==> config.mk <==
export PLATFORM = ihp-sg13g2
export DESIGN_NAME = mac_requant_packer
export DESIGN_NICKNAME = d
export VERILOG_FILES = /design/src/rtl/mac_requant_packer.sv
export SDC_FILE = /design/constraint.sdc
export NUM_CORES = 2
export LEC_CHECK = 0
export BUFFER_PORTS_ARGS = -buffer_cell sg13g2_buf_2
export CAP_MARGIN = 0
export CORE_ASPECT_RATIO = 1.25
export CORE_UTILIZATION = 50
export DETAILED_ROUTE_END_ITERATION = 10
export PLACE_DENSITY = 0.62
export SETUP_SLACK_MARGIN = 0.3
export SLEW_MARGIN = 15
export SYNTH_ARGS = -nofsm -noshare
export SYNTH_HDL_FRONTEND = slang
export SYNTH_SLANG_ARGS = --single-unit
==> constraint.sdc <==
create_clock -name ACLK -period 9.65 [get_ports ACLK]
set_input_delay 0.965 -clock ACLK [delete_from_list [all_inputs] [get_ports ACLK]]
set_output_delay 0.965 -clock ACLK [all_outputs]
set_load 0.01 [all_outputs]
==> src/rtl/mac_requant_packer.sv <==
// rtl/mac_requant_packer.sv - int8 requantizer and lane packer for MAC accumulator streams
//
// Takes 32-bit signed accumulators from the MAC result stream. Each one is
// multiplied by CFG_SCALE, rounded and right-shifted by CFG_SHIFT, offset by
// CFG_ZERO_POINT and saturated to int8. LANES results are packed into one
// output word, with lane 0 in the low byte. An element carrying TLAST closes
// the word early and emits it with a partial TKEEP.
//
// Optional build macro: REQUANT_RELU_EN clamps negative shifted results to 0
// before the zero-point add. Pipeline latency does not change.
//
// Ports:
//   ACLK, ARESET            clock; synchronous active-high reset
//   SD_AXIS_T*              accumulator input stream (TDATA, TVALID, TLAST, TREADY)
//   CFG_SCALE/SHIFT/ZERO_PT quasi-static requant configuration
//   MO_AXIS_T*              packed int8 output stream (TDATA, TKEEP, TVALID, TLAST, TREADY)
module mac_requant_packer #(
    parameter int LANES   = 4,
    parameter int SCALE_W = 16,
    parameter int SHIFT_W = 5
) (
    input  logic                 ACLK,
    input  logic                 ARESET,
    input  logic [31:0]          SD_AXIS_TDATA,
    input  logic                 SD_AXIS_TVALID,
    input  logic                 SD_AXIS_TLAST,
    output logic                 SD_AXIS_TREADY,
    input  logic [SCALE_W-1:0]   CFG_SCALE,
    input  logic [SHIFT_W-1:0]   CFG_SHIFT,
    input  logic [7:0]           CFG_ZERO_POINT,
    output logic [8*LANES-1:0]   MO_AXIS_TDATA,
    output logic [LANES-1:0]     MO_AXIS_TKEEP,
    output logic                 MO_AXIS_TVALID,
    output logic                 MO_AXIS_TLAST,
    input  logic                 MO_AXIS_TREADY
);
    localparam int P_W  = 32 + SCALE_W + 1;
    localparam int S_W  = P_W + 1;
    localparam int LC_W = (LANES > 1) ? $clog2(LANES) : 1;

    localparam logic signed [S_W-1:0] SAT_MAX = 127;
    localparam logic signed [S_W-1:0] SAT_MIN = -128;

    // One stall signal for the whole pipe: everything moves only when the
    // output register is empty or being drained this cycle.
    logic en;
    logic accept;
    assign en             = !MO_AXIS_TVALID || MO_AXIS_TREADY;
    assign SD_AXIS_TREADY = en && !ARESET;
    assign accept         = SD_AXIS_TVALID && SD_AXIS_TREADY;

    // Stage 1: exact product of the accumulator and the zero-extended scale.
    logic signed [P_W-1:0] acc_ext;
    logic signed [P_W-1:0] scale_ext;
    logic signed [P_W-1:0] s1_prod;
    logic                  s1_valid;
    logic                  s1_last;

    assign acc_ext   = P_W'($signed(SD_AXIS_TDATA));
    assign scale_ext = $signed(P_W'(CFG_SCALE));

    always_ff @(posedge ACLK) begin
        if (ARESET) begin
            s1_valid <= 1'b0;
            s1_prod  <= '0;
            s1_last  <= 1'b0;
        end else if (en) begin
            s1_valid <= accept;
            if (accept) begin
                s1_prod <= acc_ext * scale_ext;
                s1_last <= SD_AXIS_TLAST;
            end
        end
    end

    // Stage 2: round half toward +inf, shift, zero point, saturate.
    // One extra bit of headroom keeps the rounding add from overflowing.
    logic signed [S_W-1:0] round_term;
    logic signed [S_W-1:0] shifted;
    logic signed [S_W-1:0] offset_val;
    logic [7:0]            sat_val;

    always_comb begin
        round_term = '0;
        if (CFG_SHIFT != '0) begin
            round_term = S_W'(1) << (CFG_SHIFT - SHIFT_W'(1));
        end
        shifted = (S_W'(s1_prod) + round_term) >>> CFG_SHIFT;
`ifdef REQUANT_RELU_EN
        if (shifted < 0) begin
            shifted = '0;
        end
`endif
        offset_val = shifted + S_W'($signed(CFG_ZERO_POINT));
        if (offset_val > SAT_MAX) begin
            sat_val = 8'h7F;
        end else if (offset_val < SAT_MIN) begin
            sat_val = 8'h80;
        end else begin
            sat_val = offset_val[7:0];
        end
    end

    logic       s2_valid;
    logic [7:0] s2_data;
    logic       s2_last;

    always_ff @(posedge ACLK) begin
        if (ARESET) begin
            s2_valid <= 1'b0;
            s2_data  <= '0;
            s2_last  <= 1'b0;
        end else if (en) begin
            s2_valid <= s1_valid;
            if (s1_valid) begin
                s2_data <= sat_val;
                s2_last <= s1_last;
            end
        end
    end

    // Stage 3: the packing buffer collects lanes. A completed word moves into
    // the output register in one step, so the buffer is immediately free for
    // the next element.
    logic [8*LANES-1:0] pack_data;
    logic [LANES-1:0]   pack_keep;
    logic [LC_W-1:0]    lane_cnt;
    logic [8*LANES-1:0] next_data;
    logic [LANES-1:0]   next_keep;
    logic               word_done;

    always_comb begin
        next_data = pack_data | ((8*LANES)'(s2_data) << (8 * lane_cnt));
        next_keep = pack_keep | (LANES'(1) << lane_cnt);
        word_done = (lane_cnt == LC_W'(LANES - 1)) || s2_last;
    end

    always_ff @(posedge ACLK) begin
        if (ARESET) begin
            pack_data      <= '0;
            pack_keep      <= '0;
            lane_cnt       <= '0;
            MO_AXIS_TDATA  <= '0;
            MO_AXIS_TKEEP  <= '0;
            MO_AXIS_TVALID <= 1'b0;
            MO_AXIS_TLAST  <= 1'b0;
        end else if (en) begin
            MO_AXIS_TVALID <= 1'b0;
            if (s2_valid) begin
                if (word_done) begin
                    MO_AXIS_TDATA  <= next_data;
                    MO_AXIS_TKEEP  <= next_keep;
                    MO_AXIS_TLAST  <= s2_last;
                    MO_AXIS_TVALID <= 1'b1;
                    pack_data      <= '0;
                    pack_keep      <= '0;
                    lane_cnt       <= '0;
                end else begin
                    pack_data <= next_data;
                    pack_keep <= next_keep;
                    lane_cnt  <= lane_cnt + LC_W'(1);
                end
            end
        end
    end
endmodule

==> ihp-sg13g2_excerpts/config.mk <==
# Some lines of ihp-sg13g2/config.mk
# A value set with ?= is a default, which the design's own settings replace.
export DONT_USE_CELLS += \
sg13g2_lgcp_1 \
sg13g2_sighold \
sg13g2_slgcp_1 \
sg13g2_dfrbp_2
export MIN_ROUTING_LAYER    ?= Metal2
export MAX_ROUTING_LAYER    ?= Metal5
==> ihp-sg13g2_excerpts/tech.lef <==
# Some lines of ihp-sg13g2/lef/sg13g2_tech.lef
LAYER Metal1
  TYPE ROUTING ;
  DIRECTION HORIZONTAL ;
  PITCH 0.42 ;
  WIDTH 0.16 ;
END Metal1
LAYER Metal2
  TYPE ROUTING ;
  DIRECTION VERTICAL ;
  PITCH 0.48 ;
  WIDTH 0.20 ;
END Metal2
LAYER Metal3
  TYPE ROUTING ;
  DIRECTION HORIZONTAL ;
  PITCH 0.42 ;
  WIDTH 0.20 ;
END Metal3
LAYER Metal4
  TYPE ROUTING ;
  DIRECTION VERTICAL ;
  PITCH 0.48 ;
  WIDTH 0.20 ;
END Metal4
LAYER Metal5
  TYPE ROUTING ;
  DIRECTION HORIZONTAL ;
  PITCH 0.42 ;
  WIDTH 0.20 ;
END Metal5
# Some lines of ihp-sg13g2/lef/sg13g2_stdcell.lef
SITE CoreSite
  CLASS CORE ;
  SIZE 0.48 BY 3.78 ;
END CoreSite
==> ihp-sg13g2_excerpts/setRC.tcl <==
# Some lines of ihp-sg13g2/setRC.tcl
# Resistance in kohm and capacitance in pF, per um of wire. Final timing uses extracted values instead.
set_layer_rc -layer Metal2 -resistance 2.53519E-03 -capacitance 1.69121E-04
set_layer_rc -layer Metal3 -resistance 1.54329E-03 -capacitance 1.82832E-04
set_layer_rc -layer Metal4 -resistance 6.31424E-04 -capacitance 1.66454E-04
set_layer_rc -layer Metal5 -resistance 6.84051E-04 -capacitance 8.57431E-05
set_wire_rc -signal -resistance 2.07259E-03 -capacitance 1.73072E-04
set_wire_rc -clock -resistance 2.48603E-03 -capacitance 1.44812E-04
==> ihp-sg13g2_excerpts/cells.lib <==
/* Parts of the Liberty data used for synthesis and timing (excerpt, values as in the source).
   Cells: for some kinds of gate, the type with the most instances after synthesis. Some cells of
   the worst setup path after layout are included. Delay tables are given for some arcs of that
   path. Further tables are examples, with their first few index points only. Everything else is
   left out. */
/* ihp-sg13g2/lib/sg13g2_stdcell_typ_1p20V_25C.lib */
library (sg13g2_stdcell_typ_1p20V_25C) {
  delay_model : table_lookup;
  capacitive_load_unit (1,pf);
  leakage_power_unit : "1pW";
  time_unit : "1ns";
  voltage_unit : "1V";
  nom_temperature : 25;
  nom_voltage : 1.2;
  operating_conditions (sg13g2_stdcell_typ_1p20V_25C) {
    process : 1;
    temperature : 25;
    voltage : 1.2;
  }
  power_lut_template (POWER_7x7ds1) {
    variable_1 : input_transition_time;
    variable_2 : total_output_net_capacitance;
  }
  lu_table_template (TIMING_DELAY_7x7ds1) {
    variable_1 : input_net_transition;
    variable_2 : total_output_net_capacitance;
  }
  cell (sg13g2_a21oi_2) {
    area : 14.5152;
    pin (Y) {
      direction : "output";
      function : "!((A1*A2)+B1)";
      timing () {
        related_pin : "A2";
        timing_sense : negative_unate;
        timing_type : combinational;
        cell_rise (TIMING_DELAY_7x7ds1) {
          index_1 ("0.0186, 0.0966, 0.174, 0.3294, 0.6408, 1.263, 2.5074");
          index_2 ("0.001, 0.0468, 0.078, 0.1296, 0.216, 0.36, 0.6");
          values ( \
            "0.0509954, 0.185723, 0.276053, 0.425305, 0.674506, 1.09062, 1.78287", \
            "0.0785486, 0.218856, 0.309313, 0.458601, 0.708429, 1.12431, 1.81796", \
            "0.0945351, 0.246691, 0.338073, 0.487466, 0.737381, 1.15398, 1.84574", \
            "0.115043, 0.29586, 0.39299, 0.545452, 0.796008, 1.21197, 1.90491", \
            "0.139365, 0.374467, 0.487033, 0.653668, 0.913164, 1.33236, 2.02566", \
            "0.166534, 0.485578, 0.62723, 0.82579, 1.11708, 1.55978, 2.26214", \
            "0.203125, 0.633946, 0.824522, 1.08217, 1.43557, 1.9471, 2.70491" \
          );
        }
      }
    }
    pin (A1) {
      direction : "input";
      capacitance : 0.00581304;
      rise_capacitance : 0.00575811;
      fall_capacitance : 0.00586796;
    }
    pin (A2) {
      direction : "input";
      capacitance : 0.00608028;
      rise_capacitance : 0.00617136;
      fall_capacitance : 0.0059892;
    }
    pin (B1) {
      direction : "input";
      capacitance : 0.00564011;
      rise_capacitance : 0.00578165;
      fall_capacitance : 0.00549856;
    }
  }
  cell (sg13g2_nand2_1) {
    area : 7.2576;
    cell_leakage_power : 81.2456;
    pin (Y) {
      direction : "output";
      function : "!(A*B)";
      internal_power () {
        related_pin : "B";
        rise_power (POWER_7x7ds1) {
          index_1 ("0.0186, 0.0966, 0.174");
          index_2 ("0.001, 0.0234");
          values ( \
            "0.00191815, 0.00206323", \
            "0.00176814, 0.00192937", \
            "0.00188254, 0.00186873" \
          );
        }
      }
    }
    pin (A) {
      direction : "input";
      capacitance : 0.00288593;
      rise_capacitance : 0.00292764;
      fall_capacitance : 0.00284422;
    }
    pin (B) {
      direction : "input";
      capacitance : 0.00297812;
      rise_capacitance : 0.00309603;
      fall_capacitance : 0.0028602;
    }
  }
  cell (sg13g2_nor2_1) {
    area : 7.2576;
    cell_leakage_power : 82.9235;
    pin (Y) {
      direction : "output";
      function : "!(A+B)";
    }
    pin (A) {
      direction : "input";
      capacitance : 0.00304068;
      rise_capacitance : 0.00301218;
      fall_capacitance : 0.00306918;
    }
    pin (B) {
      direction : "input";
      capacitance : 0.00291906;
      rise_capacitance : 0.00299277;
      fall_capacitance : 0.00284534;
    }
  }
  cell (sg13g2_o21ai_1) {
    area : 9.072;
    cell_leakage_power : 126.64;
    pin (Y) {
      direction : "output";
      function : "!((A1+A2)*B1)";
      timing () {
        related_pin : "A1";
        timing_sense : negative_unate;
        timing_type : combinational;
        cell_fall (TIMING_DELAY_7x7ds1) {
          index_1 ("0.0186, 0.0966, 0.174, 0.3294, 0.6408, 1.263, 2.5074");
          index_2 ("0.001, 0.0234, 0.039, 0.0648, 0.108, 0.18, 0.3");
          values ( \
            "0.0463427, 0.141384, 0.206096, 0.312835, 0.491527, 0.788969, 1.28459", \
            "0.0732122, 0.176555, 0.241735, 0.348663, 0.527427, 0.824863, 1.32033", \
            "0.089886, 0.206298, 0.274053, 0.382101, 0.560917, 0.858647, 1.35448", \
            "0.11147, 0.254549, 0.329951, 0.444608, 0.626838, 0.925009, 1.42063", \
            "0.137592, 0.328458, 0.419869, 0.550991, 0.749079, 1.05726, 1.55546", \
            "0.166737, 0.433131, 0.552685, 0.716619, 0.949946, 1.29328, 1.81636", \
            "0.199399, 0.565233, 0.732938, 0.954609, 1.25187, 1.66783, 2.264" \
          );
        }
      }
    }
    pin (A1) {
      direction : "input";
      capacitance : 0.00337155;
      rise_capacitance : 0.00346418;
      fall_capacitance : 0.00327892;
    }
    pin (A2) {
      direction : "input";
      capacitance : 0.0033406;
      rise_capacitance : 0.00352754;
      fall_capacitance : 0.00315366;
    }
    pin (B1) {
      direction : "input";
      capacitance : 0.00320963;
      rise_capacitance : 0.00329962;
      fall_capacitance : 0.00311964;
    }
  }
  cell (sg13g2_xnor2_1) {
    area : 14.5152;
    cell_leakage_power : 194.767;
    pin (Y) {
      direction : "output";
      function : "!(A^B)";
      internal_power () {
        related_pin : "B";
        rise_power (POWER_7x7ds1) {
          index_1 ("0.0186, 0.0966, 0.174");
          index_2 ("0.001, 0.0234, 0.039");
          values ( \
            "0.00795466, 0.0079216, 0.00774113", \
            "0.00761747, 0.00777512, 0.00773681", \
            "0.00762305, 0.00778906, 0.00773407" \
          );
        }
      }
    }
    pin (A) {
      direction : "input";
      capacitance : 0.00562179;
      rise_capacitance : 0.00565498;
      fall_capacitance : 0.0055886;
    }
    pin (B) {
      direction : "input";
      capacitance : 0.00508831;
      rise_capacitance : 0.00510961;
      fall_capacitance : 0.00506701;
    }
  }
}
=== Use of the excerpt's cells after synthesis ===
{| class="wikitable"
|+ Cells by type
! cell type !! number !! total area (µm²)
|-
| nand2_1 || 1,018 || 7,388.2
|-
| xnor2_1 || 771 || 11,191.2
|-
| o21ai_1 || 771 || 6,994.5
|-
| nor2_1 || 604 || 4,383.6
|-
| a21oi_2 || 19 || 275.8
|-
| other types (41) || 3,733 || 45,232.8
|-
| total || 6,916 || 75,466.2
|}

=== Cell delays on the worst setup path of the routed design ===
With extracted wires. A load is pins plus wire; the timer also models wire resistance, so a delay can differ from the table's value at that load.

* Kind: input to register
* Arrival at the input port: 0.9650 ns

{| class="wikitable"
|+ Arcs
! cell type !! pins !! transitions !! input wire delay (ns) !! input slew (ns) !! load (pF) !! cell delay (ns)
|-
| buf_2 || A to X || rise to rise || 0.0000 || 0.0001 || 0.0153 || 0.0689
|-
| buf_1 || A to X || rise to rise || 0.0004 || 0.0407 || 0.0452 || 0.1854
|-
| buf_1 || A to X || rise to rise || 0.0003 || 0.1891 || 0.0324 || 0.1987
|-
| nand2b_1 || B to Y || rise to fall || 0.0003 || 0.1385 || 0.0314 || 0.2184
|-
| a21oi_2 || A1 to Y || fall to rise || 0.0001 || 0.1934 || 0.0282 || 0.1781
|-
| a22oi_1 || A2 to Y || rise to fall || 0.0003 || 0.1500 || 0.0110 || 0.1419
|-
| o21ai_1 || A1 to Y || fall to rise || 0.0000 || 0.1062 || 0.0115 || 0.1734
|-
| a21o_1 || A1 to X || rise to rise || 0.0001 || 0.1472 || 0.0182 || 0.1880
|-
| a21o_1 || A2 to X || rise to rise || 0.0001 || 0.0866 || 0.0286 || 0.1989
|-
| nand4_1 || B to Y || rise to fall || 0.0005 || 0.1245 || 0.0385 || 0.4108
|-
| a21oi_2 || A2 to Y || fall to rise || 0.0013 || 0.4391 || 0.0164 || 0.1905
|-
| nor2_1 || B to Y || rise to fall || 0.0004 || 0.1337 || 0.0108 || 0.0869
|-
| [... 15 more ...] || - || - || - || - || - || -
|-
| a21oi_2 || A1 to Y || fall to rise || 0.0002 || 0.1228 || 0.0218 || 0.1389
|-
| o21ai_1 || A2 to Y || rise to fall || 0.0002 || 0.1169 || 0.0108 || 0.1142
|-
| a221oi_1 || B1 to Y || fall to rise || 0.0001 || 0.0908 || 0.0088 || 0.1907
|-
| buf_1 || A to X || rise to rise || 0.0001 || 0.1738 || 0.0340 || 0.2000
|-
| and2_1 || A to X || rise to rise || 0.0005 || 0.1446 || 0.0040 || 0.1211
|-
| o21ai_1 || A1 to Y || rise to fall || 0.0000 || 0.0370 || 0.0046 || 0.0681
|-
| o21ai_1 || B1 to Y || fall to rise || 0.0000 || 0.0594 || 0.0040 || 0.0503
|-
| a22oi_1 || B1 to Y || rise to fall || 0.0000 || 0.0831 || 0.0058 || 0.0828
|-
| nor4_1 || A to Y || fall to rise || 0.0001 || 0.0794 || 0.0056 || 0.1899
|-
| a21oi_1 || A2 to Y || rise to fall || 0.0001 || 0.1593 || 0.0336 || 0.2448
|-
| a21oi_1 || B1 to Y || fall to rise || 0.0004 || 0.2118 || 0.0043 || 0.1184
|-
| nor3_1 || C to Y || rise to fall || 0.0000 || 0.0918 || 0.0020 || 0.0492
|}

* Arrival time: 7.7526 ns
* Data required time: 9.8200 ns
* Slack: 2.0674 ns

==> results.py <==
metrics = {
    "status": {
        "status": "finished, violations left",
        "violations": "fanout limit",
    },
    "synth": {
        "ys_seq_area_frac": 0.0889,
        "synth_cells": 6916,
        "avgSynthCellArea_sq_um": 10.9,
        "syn_area_sq_um": 75500,
        "yosysWarnings": 1,
        "ys.flop_type": "dfrbpq_1",
        "synth.distinct_cells": 46,
        "synth-seq-cells": 137,
    },
    "pwr": {
        "ir_drop_mv": 8.42,
        "total_power_mw": 8.97,
        "power_leakage_nw": 4880,
        "power-per-cell-area_nw_per_um2": 119,
    },
    "global_routing": {
        "grt_pass1_vias": 41952,
        "antenna_found_initial": 0,
        "grt_pass1_wl_microns": 273000,
        "gr-total-overflow": 0,
        "grt_start_max_net_pins": 17,
        "grt_usage": 0.123,
    },
    "cts": {
        "htreeDepth": 5,
        "cts_buffer_depth": 3,
        "cts_resized": 0,
        "cts_setup_buffers": 0,
        "clock-root-buffer": "buf_16",
        "path_clk_slew_ps": 20,
        "cts-hold-fix-buffers": 0,
        "clk_latency_ps": 310,
        "numCtsBuffers": 49,
        "cts.sinks": 137,
        "cts_tree": "done",
    },
    "timing": {
        "rsz0062_at_grt": "false",
        "hold_viol": 0,
        "worst_slack_ps": 2070,
        "drv_slew": 0,
        "setup_viol": 0,
        "drv_fanout": 1,
        "skew_ps": 14.3,
        "period_share": 0.786,
        "fin_crit_ps": 7580,
        "worst_slew_pin_slew_ps": 536,
        "slew_headroom": 0.786,
        "finalSetupTns_ps": 0,
        "clock.fmax_ghz": 0.132,
    },
    "cells_and_area": {
        "layout_commonest_cell": "nand2_1",
        "area_growth_pct": -0.368,
        "antenna_cells": 0,
        "nets": 7014,
        "final_cell_mix": "1,018 x nand2_1, 771 x o21ai_1, 771 x xnor2_1",
        "drive_above_1_share": 0.0303,
        "final.fill_count": 9531,
    },
    "die": {
        "tap_cells": 0,
        "start_util": 0.505,
        "row_count": 114,
        "die_h_microns": 469,
        "die_x_microns": 382,
        "io-pin-count": 105,
        "design.core.area_sq_um": 150000,
        "fp.dieArea_sq_um": 180000,
    },
    "worst_hold_path": {
        "hold_path_depth": 2,
        "hold_class": "flop to flop",
    },
    "worst_setup_path": {
        "crit_path_end": "s2_data[6]",
        "ff2ff_setup_slack_ps": 3100,
        "cp_common_cell": "o21ai_1",
        "critPathBufInv": 5,
        "start_kind": "input port",
        "endpoint_kind": "flop",
        "rr_startpoint": "s1_prod[0]",
        "critPathRequiredTime_ps": 9820,
        "r2r-end": "s2_data[6]",
        "critPathMaxFanout": 8,
        "cpLargestDelayFamily": "compound AO/OA/AOI/OAI gates",
        "reg2regPathDepth": 36,
        "critical_path.max_stage_delay_ps": 460,
        "critPathLaunch": "CFG_SHIFT[1]",
        "crit_path_top_delay_cell": "a221oi_1",
        "crit_type": "input port to flop",
        "crit_cells": 39,
        "cp.arrival_ps": 7750,
    },
    "detailed_routing": {
        "metal3_length_microns": 70000,
        "avgRoutedWirePerCell_microns": 25.3,
        "viasPerCell": 6.55,
        "drt-pass1-iter-count": 5,
        "wl_microns": 176000,
        "ant_nets": 0,
        "wl_metal4_microns": 14900,
        "drt_iter0_markers": 3282,
        "wl_metal2_microns": 91100,
        "num_vias": 45587,
        "drc_errors": 0,
    },
    "placed_design": {
        "portBuffers": 104,
        "dpl.hpwl_microns": 147000,
        "dp_slack_ps": 1830,
        "routabilityCongestion": 0.518,
    },
    "job": {
        "cap_violations": 0,
    },
}
==> per-stage QoR <==
stage / area [sq um] / hold slack [ps] / util / cells
finish: 75200 / 268 / 0.503 / 6955
detailed placement: 72900 / 270 / 0.488 / 6897
global route: 75200 / 279 / 0.503 / 6955
CTS: 75200 / 251 / 0.503 / 6955
floorplan: 76500 / 251 / - / 7052
global placement: 72900 / 266 / 0.488 / 6897
==> registers in the layout (all words and copies together) (netlist names) <==
signal,count
s1_last,1
s2_last,1
pack_keep,4
MO_AXIS_TVALID,1
s2_valid,1
s1_valid,1
pack_data,32
MO_AXIS_TKEEP,4
s1_prod,49
lane_cnt,2
MO_AXIS_TDATA,32
s2_data,8
MO_AXIS_TLAST,1
==> layer usage <==
layer	GRT usage	share of wire	up-vias
Metal5	0	0.00035	-
Metal4	0.0120	0.085	17
Metal3	0.174	0.40	1789
Metal2	0.320	0.52	20708
Metal1	-	-	23073
==> power by group <==
part	total (mW)	internal, mW	switching [mW]
sequential	0.993	0.925	0.0676
clock	1.04	0.738	0.297
combinational	6.94	2.82	4.12
total	8.97	4.48	4.48
==> worst min-delay path: stages, from the launching register on <==
cell      delay (ps)
dfrbpq_1         170
inv_1             30
nor2_1            30
==> cells in the mapped netlist (9+ instances only) <==
master / n / share of area
a221oi_1: 85 / 0.016
and2_1: 208 / 0.025
xor2_1: 272 / 0.052
a21o_1: 137 / 0.023
and4_1: 30 / 0.0058
or2_1: 171 / 0.021
nor2_1: 604 / 0.058
and3_1: 32 / 0.0054
buf_4: 92 / 0.018
nand2b_1: 183 / 0.022
buf_1: 456 / 0.044
nand4_1: 115 / 0.017
nand2_1: 1018 / 0.098
o21ai_1: 771 / 0.093
nor4_1: 41 / 0.0059
nor2_2: 9 / 0.0013
buf_2: 92 / 0.011
buf_8: 89 / 0.028
a21oi_1: 500 / 0.060
nor2b_1: 103 / 0.012
a22oi_1: 149 / 0.021
mux2_1: 82 / 0.020
inv_1: 221 / 0.016
xnor2_1: 771 / 0.15
or4_1: 15 / 0.0029
nor3_1: 142 / 0.017
a21oi_2: 19 / 0.0037
mux4_1: 26 / 0.013
nand3_1: 186 / 0.022
nand3b_1: 81 / 0.014
dfrbpq_1: 137 / 0.089
or3_1: 39 / 0.0066
==> worst min path at each step <==
stage                 start      endpoint  slack [ps]
2_1_floorplan  pack_keep[3]  pack_keep[3]         250
3_3_place_gp   pack_keep[3]  pack_keep[3]         270
3_5_place_dp   pack_keep[3]  pack_keep[3]         270
4_1_cts          s2_data[2]  pack_data[2]         250
5_1_grt          s2_data[2]  pack_data[2]         280
6_report       pack_keep[3]  pack_keep[3]         270
==> kinds of logic (layout without fill, tap and decap cells) <==
group | Yosys count | count (layout) | synth area share
simple gates | 3000 | 3000 | 0.338
compound gates | 1663 | 1663 | 0.218
xor+xnor | 1043 | 1043 | 0.201
buf+inv | 963 | 866 | 0.122
flops | 137 | 137 | 0.0889
mux | 109 | 109 | 0.0331
other cells | 1 | 137 | 0.0000962
==> area by class of cell <==
class / count / area, sq um / share of cell area
inverters: 225 / 1240 / 0.0164
flip-flops and latches: 137 / 6710 / 0.0893
repair buffers: 583 / 4420 / 0.0588
tie cells: 137 / 994 / 0.0132
clock buffers: 49 / 2220 / 0.0296
multi-input cells: 5815 / 59600 / 0.792
clock inverters: 9 / 49.0 / 0.000651
Note: power is estimated with default switching activity, not from simulation.
